## src/rtl/mem_arbiter.sv

```systemverilog
// Two-master (fetch / data) arbiter in front of a single-ported SRAM controller.
// Alternating priority on contention, latched request fields, and a grant watchdog.
//
//   state     | meaning
//   ----------+-----------------------------------------------------------
//   IDLE      | no transaction; arbitrate between if_req and mem_req
//   GRANT_IF  | fetch read in flight, ram_req held high
//   GRANT_MEM | data-port read/write in flight, ram_req held high
//   RESP      | single cycle in which the completion valid is presented
module mem_arbiter #(
  parameter int ADDR_W  = 18,
  parameter int DATA_W  = 16,
  parameter int TIMEOUT = 15
) (
  input  logic              clk,
  input  logic              rst,
  input  logic              if_req,
  input  logic [ADDR_W-1:0] if_addr,
  output logic [DATA_W-1:0] if_rdata,
  output logic              if_valid,
  input  logic              mem_req,
  input  logic              mem_we,
  input  logic [ADDR_W-1:0] mem_addr,
  input  logic [DATA_W-1:0] mem_wdata,
  output logic [DATA_W-1:0] mem_rdata,
  output logic              mem_valid,
  output logic              ram_req,
  output logic              ram_we,
  output logic [ADDR_W-1:0] ram_addr,
  output logic [DATA_W-1:0] ram_wdata,
  input  logic [DATA_W-1:0] ram_rdata,
  input  logic              ram_done,
  output logic              busy,
  output logic              bus_err
);

  localparam int CW = $clog2(TIMEOUT + 1);

  typedef enum logic [1:0] {IDLE, GRANT_IF, GRANT_MEM, RESP} state_t;

  state_t             r_state;
  logic               r_last_mem;
  logic [CW-1:0]      r_cnt;
  logic               w_pick_mem;
  logic               w_timeout;
  logic               w_finish;
  logic [DATA_W-1:0]  w_rdata;

  // On contention the data port wins unless it was served last.
  assign w_pick_mem = mem_req & (~if_req | ~r_last_mem);
  assign w_timeout  = (r_cnt == CW'(TIMEOUT - 1));
  assign w_finish   = ram_done | w_timeout;
  assign w_rdata    = ram_done ? ram_rdata : {DATA_W{1'b1}};
  assign busy       = (r_state != IDLE);

  always_ff @(posedge clk) begin
    if (rst) begin
      r_state    <= IDLE;
      r_last_mem <= 1'b0;
      r_cnt      <= '0;
      ram_req    <= 1'b0;
      ram_we     <= 1'b0;
      ram_addr   <= '0;
      ram_wdata  <= '0;
      if_valid   <= 1'b0;
      mem_valid  <= 1'b0;
      if_rdata   <= '0;
      mem_rdata  <= '0;
      bus_err    <= 1'b0;
    end else begin
      case (r_state)
        IDLE: begin
          if (mem_req | if_req) begin
            ram_req <= 1'b1;
            r_cnt   <= '0;
            if (w_pick_mem) begin
              r_state    <= GRANT_MEM;
              r_last_mem <= 1'b1;
              ram_addr   <= mem_addr;
              ram_we     <= mem_we;
              if (mem_we) ram_wdata <= mem_wdata;
            end else begin
              r_state    <= GRANT_IF;
              r_last_mem <= 1'b0;
              ram_addr   <= if_addr;
              ram_we     <= 1'b0;
            end
          end
        end
        GRANT_IF, GRANT_MEM: begin
          if (w_finish) begin
            ram_req <= 1'b0;
            r_cnt   <= '0;
            r_state <= RESP;
            // ram_done beats a coincident watchdog expiry.
            if (!ram_done) bus_err <= 1'b1;
            if (r_state == GRANT_IF) begin
              if_valid <= 1'b1;
              if_rdata <= w_rdata;
            end else begin
              mem_valid <= 1'b1;
              if (!ram_we || !ram_done) mem_rdata <= w_rdata;
            end
          end else begin
            r_cnt <= r_cnt + 1'b1;
          end
        end
        RESP: begin
          if_valid  <= 1'b0;
          mem_valid <= 1'b0;
          r_state   <= IDLE;
        end
        default: r_state <= IDLE;
      endcase
    end
  end

endmodule

```

## config.mk

```make
export PLATFORM = ihp-sg13g2
export DESIGN_NAME = mem_arbiter
export DESIGN_NICKNAME = d
export VERILOG_FILES = /design/src/rtl/mem_arbiter.sv
export SDC_FILE = /design/constraint.sdc
export NUM_CORES = 1
export LEC_CHECK = 0
export BUFFER_PORTS_ARGS = -buffer_cell sg13g2_buf_2
export CAP_MARGIN = 20
export CORE_UTILIZATION = 42
export CTS_BUF_LIST = sg13g2_buf_16
export CTS_CLUSTER_DIAMETER = 50
export DETAILED_ROUTE_END_ITERATION = 6
export PLACE_DENSITY = 0.76
export SETUP_SLACK_MARGIN = 0.05
export SLEW_MARGIN = 20
export SYNTH_ARGS = -nofsm -noshare
export SYNTH_HDL_FRONTEND = slang
export SYNTH_SLANG_ARGS = --single-unit
export TNS_END_PERCENT = 30
```

## constraint.sdc

```tcl
create_clock -name clk -period 1.5 [get_ports clk]
set_input_delay 0.225 -clock clk [delete_from_list [all_inputs] [get_ports clk]]
set_output_delay 0.225 -clock clk [all_outputs]
set_load 0.1 [all_outputs]
```

== Word-level counts from Yosys, hierarchy flattened ==
Cells that the tools add are included.
Word-level totals
  bits in registers: 78
  bits of input ports: 74
  output and inout bits: 72
  logic and storage cells: 67
Operators by class
  $add $sub $neg: 1
  eq/ne operators: 8
  multiplexer cells: 20
  bitwise operators: 8
  reduce and logical (&&, ||, !) cells: 18
Operator list (number)
  $mux W18: 1
  $mux W16: 1
  $reduce_and A3 Y1: 5
  $mux W1: 8
  $mux W4: 2
  $ne A2 B2 Y1 const B: 4
  $pmux W4 S2: 1
  $reduce_and A4 Y1: 2
  $mux W2: 3
  $pmux W1 S2: 3
  $pmux W2 S3: 1
  $reduce_and A2 Y1: 3
  $reduce_bool A2 Y1: 3
  $add A4 B1 Y4 const B: 1
  $eq A2 B2 Y1 const B: 2
  $eq A4 B4 Y1 const B: 1
  $not A1 Y1: 4
  $or A1 B1 Y1: 3
  $eq A2 B1 Y1 const B: 1
  $logic_not A1 Y1: 2
  $logic_not A2 Y1: 1
  $reduce_or A2 Y1: 1
  $and A1 B1 Y1: 1
  $logic_or A1 B1 Y1: 1

== Depth between registers and ports, before layout ==
Gate-level depths: netlist of the first run.
  word-level depth: 6
  mapped depth: 7
  mapped depth without buffers: 5

== Worst setup path after synthesis of the first run ==
No wires, ideal clock.
  path type: reg-to-reg
  from: register r_state[1]
  to: register ram_addr[10]
  library setup time: 0.126 ns
  arrival: 1.145 ns
  setup slack: 0.230 ns
  cell stages (with the launch flop): 8
  cell sequence: dfrbpq_1 -> nor2_2 -> inv_1 -> nor2_1 -> buf_2 -> buf_2 -> o21ai_1 -> a21oi_1
Between the ends
  word-level cells in the longest chain between the ends: 2
RTL lines
  start, declared: line 41  | state_t r_state;
  start signal, assigned: line 58  | r_state <= IDLE;
  start signal, assigned: line 77  | r_state <= GRANT_MEM;
  start signal, assigned: line 83  | r_state <= GRANT_IF;
  $logic_not A2 Y1: line 71  | case (r_state)
  $reduce_and A2 Y1 (no source line)
  end signal, assigned: line 79  | ram_addr <= mem_addr;
  end signal, assigned: line 85  | ram_addr <= if_addr;
  end, declared: line 29  | output logic [ADDR_W-1:0] ram_addr,
Every way passes these cells.
A chain may end at the register's enable or synchronous reset.

== Worst setup path in the final report of the first run ==
  from: register r_state[1]
  to: register ram_addr[11]
The elaborated chain is that of the path after synthesis.

==> metrics.md, run 1 <==
| Metric | Value |
|---|---|
| Area of the multi-input gates | `between 2000 and 2500 um2` |
| Post-synth top area share | `between 50% and 60%` |
| Fmax achieved | `792 MHz` |
| Nets | `698` |
| Fin. Hold Viols | `0` |
| Min-delay src | `mem_wdata[4]` |
| Syn Inst Count | `371` |
| IO Count | `between 100 and 150` |
| Data arrival, critical path | `roughly 1400 ps` |
| Max-fanout violation count | `1` |
| GRT Overall Usage | `8.01%` |
| CTS tree | `built` |
| Critical path, cell by cell | `nor2_2 -> inv_1 -> nor2_1 -> buf_1 -> buf_1 -> o21ai_1 -> a21oi_1` |
| WL final | `15.1 mm` |
| Drt drc | `0` |
| Syn_area_per_cell | `approximately 18 um2` |
| Area delta synth->final | `41.7%` |
| Max cap viols | `0` |
| P per Cell Area | `715 nW/um2` |
| Sw frac | `24.8%` |
| Global-route wire length before repair | `around 23 mm` |
| R2R cell count | `7` |
| Slowest CP cell | `dfrbpq_1` |
| Setup Crit Path Kind | `register to register` |
| Chip Width | `160 um` |
| Max_slew headroom | `82.8%` |
| Sw Pwr | `approximately 1600 uW` |
| Hold worst-path end | `ram_wdata[4]` |
| Worst-margin pin slew | `430 ps` |
| Chip height | `160 um` |
| Synthesis Warnings | `1` |
| Number of synthesized register bits | `78` |
| DP Cell Count | `605` |
| Ranking of synthesized cells by area | `dfrbpq_1 59%, a21oi_1 8.9%, a221oi_1 7.6%` |
| Core box area | `~15,000 um2` |
| Ant. Diodes | `0` |
| Share of cells above drive strength 1 | `27.4%` |
| Filler cells | `approximately 810` |
| Most frequent cell after synthesis | `dfrbpq_1` |
| Clk_skew | `13.1 ps` |
| Final-report setup violation count | `0` |
| Logic pwr share | `18.0%` |
| Clock root cell | `buf_16` |
| Routability Congestion | `roughly 0.54` |
| Critical Path End Type | `register` |
| DP Wirelength | `12.3 mm` |
| Clock tree sinks | `78` |
| Yosys cell types | `26` |
| Peak VDD IR | `0.0109 V` |
| Crit path max fanout | `8` |
| CTS Hold Bufs | `0` |
| Tap cells | `0` |
| Worst r2r src | `r_state[1]` |
| Vias | `3,338` |
| H-tree depth | `4` |
| R2r setup slk | `between 200 and 250 ps` |
| Die area | `25,500 um2` |
| Tcrit/Tclk final | `84.1%` |
| Min cycle time layout | `1260 ps` |
| DR pass1 iterations | `4` |
| Total CTS buffers | `17` |
| Setup TNS Final | `0 ps` |
| Largest net degree at the start of global routing | `17` |
| Worst R2R End | `ram_addr[11]` |
| Worst Path Required | `1580 ps` |
| Gates resized, CTS repair | `0` |
| Seq/Total Area, Yosys | `58.6%` |
| Register area | `roughly 3800 um2` |
| Metal2 wire length | `8.55 mm` |
| Startpoint Class | `register` |
| Antenna Nets Post-Route | `0` |
| 1st-iter DRT viols | `between 150 and 200` |
| Post-CTS Setup Repair Bufs | `0` |
| Hold-critical path depth | `3` |
| Finished Layout Cells | `between 600 and 700` |
| Number of global-route vias before repair | `roughly 3,500` |
| Skew-Pair Late Insertion Delay | `~220 ps` |
| Post-Syn Area | `6520 um2` |
| Commonest cells post-synth | `78 x dfrbpq_1, 64 x a21oi_1, 39 x nand2_1` |
| DR top layer | `Metal4` |
| P_leak | `0.418 uW` |
| Slew Limit Fails | `0` |
| Starting Density | `between 40% and 50%` |
| RSZ-0062 raised after global routing | `false` |
| Row count | `32` |
| Metal4 wire len | `341 um` |
| Clock tree buffer depth | `2` |
| Initial antenna violation count | `0` |
| Hold WC Path Type | `primary input to register` |
| DR WL/cell | `24.2 um` |
| Status | `complete, but fails checks` |
| I/O Buffers | `145` |
| Crit-path max cell delay | `approximately 230 ps` |
| GRT overflow | `0` |
| Most used cell along the critical path | `buf_1` |
| Worst-path clk slew | `20 ps` |
| Seq pwr share | `47.3%` |
| Vias per cell | `5.35` |
| Ys flop type | `dfrbpq_1` |
| Failing checks | `fanout limit` |
| Internal power | `4970 uW` |
| Clock share of power | `34.7%` |
| Top cell type by total area after synthesis | `dfrbpq_1` |
| WL Metal3 | `approximately 6.2 mm` |
## through the flow
| stage | total power (uW) | utilization, % | area [um2] | hold slack, ps | worst slack [ps] |
|---|---|---|---|---|---|
| after floorplan | 4030 | - | 7080 | 267 | 230 |
| after global placement | 4310 | 56.3 | 8460 | 280 | 271 |
| after detailed placement | 4340 | 56.3 | 8460 | 276 | 227 |
| after CTS | 6650 | 61.5 | 9240 | 177 | 213 |
| after global routing | 6820 | 61.5 | 9240 | 167 | 110 |
| final | 6610 | 61.5 | 9240 | 188 | 238 |
## cell usage in the layout (no fill, tap or decap)
cell | Yosys | final
a21o_2 | 1 | 1
buf_2 | 7 | 147
nand3_1 | 2 | 2
buf_1 | 20 | 39
nor2b_1 | 21 | 21
tiehi | 1 | 78
nand2_2 | 3 | 3
inv_1 | 36 | 38
and3_1 | 18 | 18
and2_1 | 3 | 3
nor3_1 | 1 | 1
nor2_1 | 7 | 7
or2_1 | 1 | 1
a21oi_2 | 1 | 1
dfrbpq_1 | 78 | 78
nor2_2 | 1 | 1
a21o_1 | 1 | 1
a21oi_1 | 64 | 64
nand2_1 | 39 | 39
and4_1 | 1 | 1
o21ai_1 | 23 | 23
a221oi_1 | 34 | 34
nand4_1 | 2 | 2
nand2b_1 | 3 | 3
nand2b_2 | 1 | 1
buf_16 | 0 | 17
## power by group through the flow
stage,sequential [uW],combinational (uW),clock (uW)
2_1_floorplan,3710,322,0
3_3_place_gp,3140,1170,0
3_5_place_dp,3150,1190,0
4_1_cts,3130,1190,2330
5_1_grt,3140,1260,2420
6_report,3130,1190,2290
## worst max-delay path by stage
stage | from | end | slack (ps) | cells after the start
4_1_cts | r_state[1] | ram_wdata[1] | 210 | 5
2_1_floorplan | r_state[1] | ram_addr[10] | 230 | 7
3_5_place_dp | r_state[1] | ram_wdata[1] | 230 | 5
3_3_place_gp | r_state[1] | ram_wdata[7] | 270 | 5
6_report | r_state[1] | ram_addr[11] | 240 | 7
5_1_grt | r_state[1] | ram_wdata[2] | 110 | 5
## per-layer routing
layer	global-route usage (%)	up-vias
Metal1	-	1777
Metal2	21.2	1509
Metal3	11.8	52
Metal4	0.124	0
Metal5	0	-
## critical path, delay by kind of cell (launching register included)
family          cells  cell delay [ps]
simple gates        2              280
buf+inv             3              460
flops               1              230
compound gates      2              180
## registers in the layout (all words and copies together) (netlist names), 2 cells and up
| register | flops |
|---|---|
| if_rdata | 16 |
| mem_rdata | 16 |
| r_cnt | 4 |
| r_state | 2 |
| ram_addr | 18 |
| ram_wdata | 16 |
## cell families (layout without fill, tap and decap cells)
kind of cell | count (synthesis) | after routing | synth area share, %
simple gates | 103 | 103 | 14.4
other cells | 1 | 78 | 0.111
buf+inv | 65 | 241 | 6.65
flops | 78 | 78 | 58.6
compound gates | 124 | 124 | 20.3
## layout make-up
type	count	share of cell area, %
Sequential cell	78	41.3
Multi-Input combinational cell	227	24.5
Timing Repair Buffer	186	17.5
Clock buffer	17	8.34
Tie cell	78	6.12
Inverter	36	2.12
Clock inverter	2	0.118
Power figures use the tool's default switching activity.
==> run 2, diff against run 1 <==
--- a/config.mk
+++ b/config.mk
@@ -5,13 +5,14 @@
 export SDC_FILE = /design/constraint.sdc
 export NUM_CORES = 1
 export LEC_CHECK = 0
+export ABC_AREA = 1
 export BUFFER_PORTS_ARGS = -buffer_cell sg13g2_buf_2
 export CAP_MARGIN = 20
 export CORE_UTILIZATION = 42
 export CTS_BUF_LIST = sg13g2_buf_16
 export CTS_CLUSTER_DIAMETER = 50
 export DETAILED_ROUTE_END_ITERATION = 6
-export PLACE_DENSITY = 0.76
+export PLACE_DENSITY = 0.75
 export SETUP_SLACK_MARGIN = 0.05
 export SLEW_MARGIN = 20
 export SYNTH_ARGS = -nofsm -noshare
==> constraint.sdc (replaced) <==
create_clock -name clk -period 1.2 [get_ports clk]
set_input_delay 0.18 -clock clk [delete_from_list [all_inputs] [get_ports clk]]
set_output_delay 0.18 -clock clk [all_outputs]
set_load 0.1 [all_outputs]
==> run 2 against run 1 <==
  * Non-clock buffer count increased by 13
  * Maximum frequency rose by 19%
  * Die area increased by 7.0%
  * The run still ends with fanout limit unresolved
  * Critical endpoint is now r_cnt[3]
  * Highest routed layer unchanged
  * Final cell count grew 14%
  * Synthesized area grew 9.0%
  * Global-route usage about the same
  * Register-to-register slack worse by 100 ps
  * Worst hold slack lost 55 ps
==> metrics.md, run 2 <==
| Metric | Value |
|---|---|
| Fmax achieved | `941 MHz (was 792 MHz)` |
| Non-Filler Cell Area, Final | `9820 um2 (was 9240 um2)` |
| P_leak | `0.490 uW (was 0.418 uW)` |
| Antenna Nets Post-Route | `0 (unchanged)` |
| Critical Path End Type | `register (unchanged)` |
| Die area | `27,300 um2 (was 25,500 um2)` |
| Min cycle time layout | `1060 ps (was 1260 ps)` |
| Largest net degree at the start of global routing | `17 (unchanged)` |
| Filler cells | `906 (was 808)` |
| Total CTS buffers | `17 (unchanged)` |
| Nets | `784 (was 698)` |
| Hold-critical path depth | `2 (was 3)` |
| Clock tree buffer depth | `2 (unchanged)` |
| Core box area | `16,700 um2 (was 15,000 um2)` |
| Global-route wire length before repair | `24.1 mm (was 23.3 mm)` |
| DR WL/cell | `22.4 um (was 24.2 um)` |
| Tap cells | `0 (unchanged)` |
| DP Worst Slack | `18.9 ps (was 227 ps)` |
| Max_slew headroom | `90.8% (was 82.8%)` |
| CTS Hold Bufs | `0 (unchanged)` |
| Skew-Pair Late Insertion Delay | `210 ps (was 220 ps)` |
| Initial antenna violation count | `0 (unchanged)` |
| Tcrit/Tclk final | `88.5% (was 84.1%)` |
| GRT overflow | `0 (unchanged)` |
| Ranking of synthesized cells by area | `dfrbpq_1 54%, a21oi_1 10%, nand2_1 6.7% (was dfrbpq_1 59%, a21oi_1 8.9%, a221oi_1 7.6%)` |
| RSZ-0062 raised after global routing | `true (was false)` |
| Synthesis Warnings | `1 (unchanged)` |
| Chip Width | `165 um (was 160 um)` |
| Clock tree sinks | `78 (unchanged)` |
| Worst Path Required | `1290 ps (was 1580 ps)` |
| Peak VDD IR | `0.0344 V (was 0.0109 V)` |
| Clock root cell | `buf_16 (unchanged)` |
| Failing checks | `fanout limit (unchanged)` |
| Setup TNS Final | `0 ps (unchanged)` |
| Post-Syn Area | `7110 um2 (was 6520 um2)` |
| Clk_skew | `5.41 ps (was 13.1 ps)` |
| Data arrival, critical path | `1150 ps (was 1350 ps)` |
| Hold WC Path Type | `primary input to register (unchanged)` |
| Total power | `9370 uW (was 6610 uW)` |
| IO Count | `146 (unchanged)` |
| WL final | `15.9 mm (was 15.1 mm)` |
| 1st-iter DRT viols | `232 (was 161)` |
| Crit path max fanout | `5 (was 8)` |
| Ant. Diodes | `0 (unchanged)` |
| P per Cell Area | `955 nW/um2 (was 715 nW/um2)` |
| Vias per cell | `5.14 (was 5.35)` |
| Ys flop type | `dfrbpq_1 (unchanged)` |
| Number of global-route vias before repair | `3,835 (was 3,496)` |
| Fin. Hold Viols | `0 (unchanged)` |
| Syn Inst Count | `445 (was 371)` |
| Drt drc | `0 (unchanged)` |
| Share of cells above drive strength 1 | `32.1% (was 27.4%)` |
| GRT Overall Usage | `7.98% (was 8.01%)` |
| Area delta synth->final | `38.2% (was 41.7%)` |
| Startpoint Class | `register (unchanged)` |
| DP Wirelength | `12.9 mm (was 12.3 mm)` |
| Yosys cell types | `27 (was 26)` |
| Slowest CP cell | `dfrbpq_1 (unchanged)` |
| Critical path, cell by cell | `nor2_2 -> buf_1 -> nor2b_2 -> nand3_1 -> inv_2 -> nand2_1 -> a21oi_2 (was nor2_2 -> inv_1 -> nor2_1 -> buf_1 -> buf_1 -> o21ai_1 -> a21oi_1)` |
| I/O Buffers | `145 (unchanged)` |
| CTS tree | `built (unchanged)` |
| Max-fanout violation count | `1 (unchanged)` |
| Worst-path clk slew | `20 ps (about the same)` |
| Commonest cells post-synth | `78 x a21oi_1, 78 x dfrbpq_1, 66 x nand2_1 (was 78 x dfrbpq_1, 64 x a21oi_1, 39 x nand2_1)` |
| Routability Congestion | `0.600 (was 0.544)` |
| CP delay by family, top | `simple AND/OR/NAND/NOR gates (was buffers and inverters)` |
| Slew Limit Fails | `0 (unchanged)` |
| Top cell type by total area after synthesis | `dfrbpq_1 (unchanged)` |
| Crit path buffers/inverters | `2 (was 3)` |
| Setup Crit Path Kind | `register to register (unchanged)` |
| Syn_area_per_cell | `16.0 um2 (was 17.6 um2)` |
| Placed inst area | `8960 um2 (was 8460 um2)` |
| Chip height | `165 um (was 160 um)` |
| Crit-path max cell delay | `220 ps (was 230 ps)` |
| Number of synthesized register bits | `78 (unchanged)` |
| Starting Density | `42.7% (was 43.4%)` |
| Most frequent cells in the layout | `154 x buf_2, 78 x a21oi_1, 78 x dfrbpq_1, 78 x tiehi, 66 x nand2_1 (was 147 x buf_2, 78 x dfrbpq_1, 78 x tiehi, 64 x a21oi_1)` |
| Commonest non-fill, non-tap cell in the layout | `buf_2 (unchanged)` |
| Worst-margin pin slew | `229 ps (was 430 ps)` |
| Seq/Total Area, Yosys | `53.8% (was 58.6%)` |
| Final-report setup violation count | `0 (unchanged)` |
| Row count | `34 (was 32)` |
| Post-synth top area share | `53.8% (was 58.6%)` |
| Max cap viols | `0 (unchanged)` |
| R2R cell count | `7 (unchanged)` |
| Largest register by flop count | `ram_addr (unchanged)` |
| Vias | `3,651 (was 3,338)` |
| H-tree depth | `4 (unchanged)` |
| Final worst slack | `137 ps (was 238 ps)` |
| Status | `complete, but fails checks (unchanged)` |
| Largest register FFs | `18 (unchanged)` |
| DR pass1 iterations | `6 (was 4)` |
| Critical Path Stages | `7 (unchanged)` |
run 2: metal layers:
layer | vias to the layer above | global-route usage (%) | wire length [um]
Metal1 | 1955 | - | -
Metal2 | 1623 | 19.5 | 8200
Metal3 | 73 | 13.1 | 7430
Metal4 | 0 | 0 | 277
Metal5 | - | 0 | 0
run 2: final cells by class:
class / instances / area, um2 / share of cell area (%)
Timing Repair Buffer: 199 / 1750 / 17.8
Tie cell: 78 / 566 / 5.76
Clock inverter: 2 / 10.9 / 0.111
Clock buffer: 17 / 771 / 7.85
Sequential cell: 78 / 3820 / 38.9
Inverter: 63 / 377 / 3.84
Multi-Input combinational cell: 273 / 2520 / 25.7
run 2: power by group:
part	total [uW]	internal (uW)	switching (uW)
Combinational	2340	520	1820
Clock	2880	2040	840
Sequential	4150	4010	136
run 2: worst paths after layout:
path	start	slack, ps	to
min	rst	130	bus_err
max	r_state[1]	140	r_cnt[3]
min reg2reg	ram_wdata[4]	280	ram_wdata[4]
max reg2reg	r_state[1]	140	r_cnt[3]
run 2: per-stage QoR:
| step | instances | hold WS, ps | utilization, % |
|---|---|---|---|
| 4_1_cts | 705 | 130 | 58.6 |
| 2_1_floorplan | 522 | 279 | - |
| 6_report | 710 | 134 | 59.0 |
| 3_3_place_gp | 684 | 275 | 53.8 |
| 3_5_place_dp | 684 | 278 | 53.8 |
| 5_1_grt | 710 | 124 | 59.0 |
run 2: what timing repair did:
| item | 4_1_cts | 5_1_grt |
|---|---|---|
| setup buffers | 2 | 5 |
| hold endpoints to repair | 0 | 0 |
| setup endpoints to repair | 2 | 47 |
| pin swaps | 2 | 1 |
| resized for setup | 0 | 7 |
run 2: cells by family after synthesis:
| kind of cell | count (synthesis) | share of synthesized area [%] |
|---|---|---|
| AO/OA/AOI/OAI | 116 | 15.1 |
| buffers and inverters | 93 | 10.7 |
| flip-flops | 78 | 53.8 |
| XOR/XNOR | 3 | 0.613 |
| other | 1 | 0.102 |
| AND/OR/NAND/NOR | 154 | 19.8 |
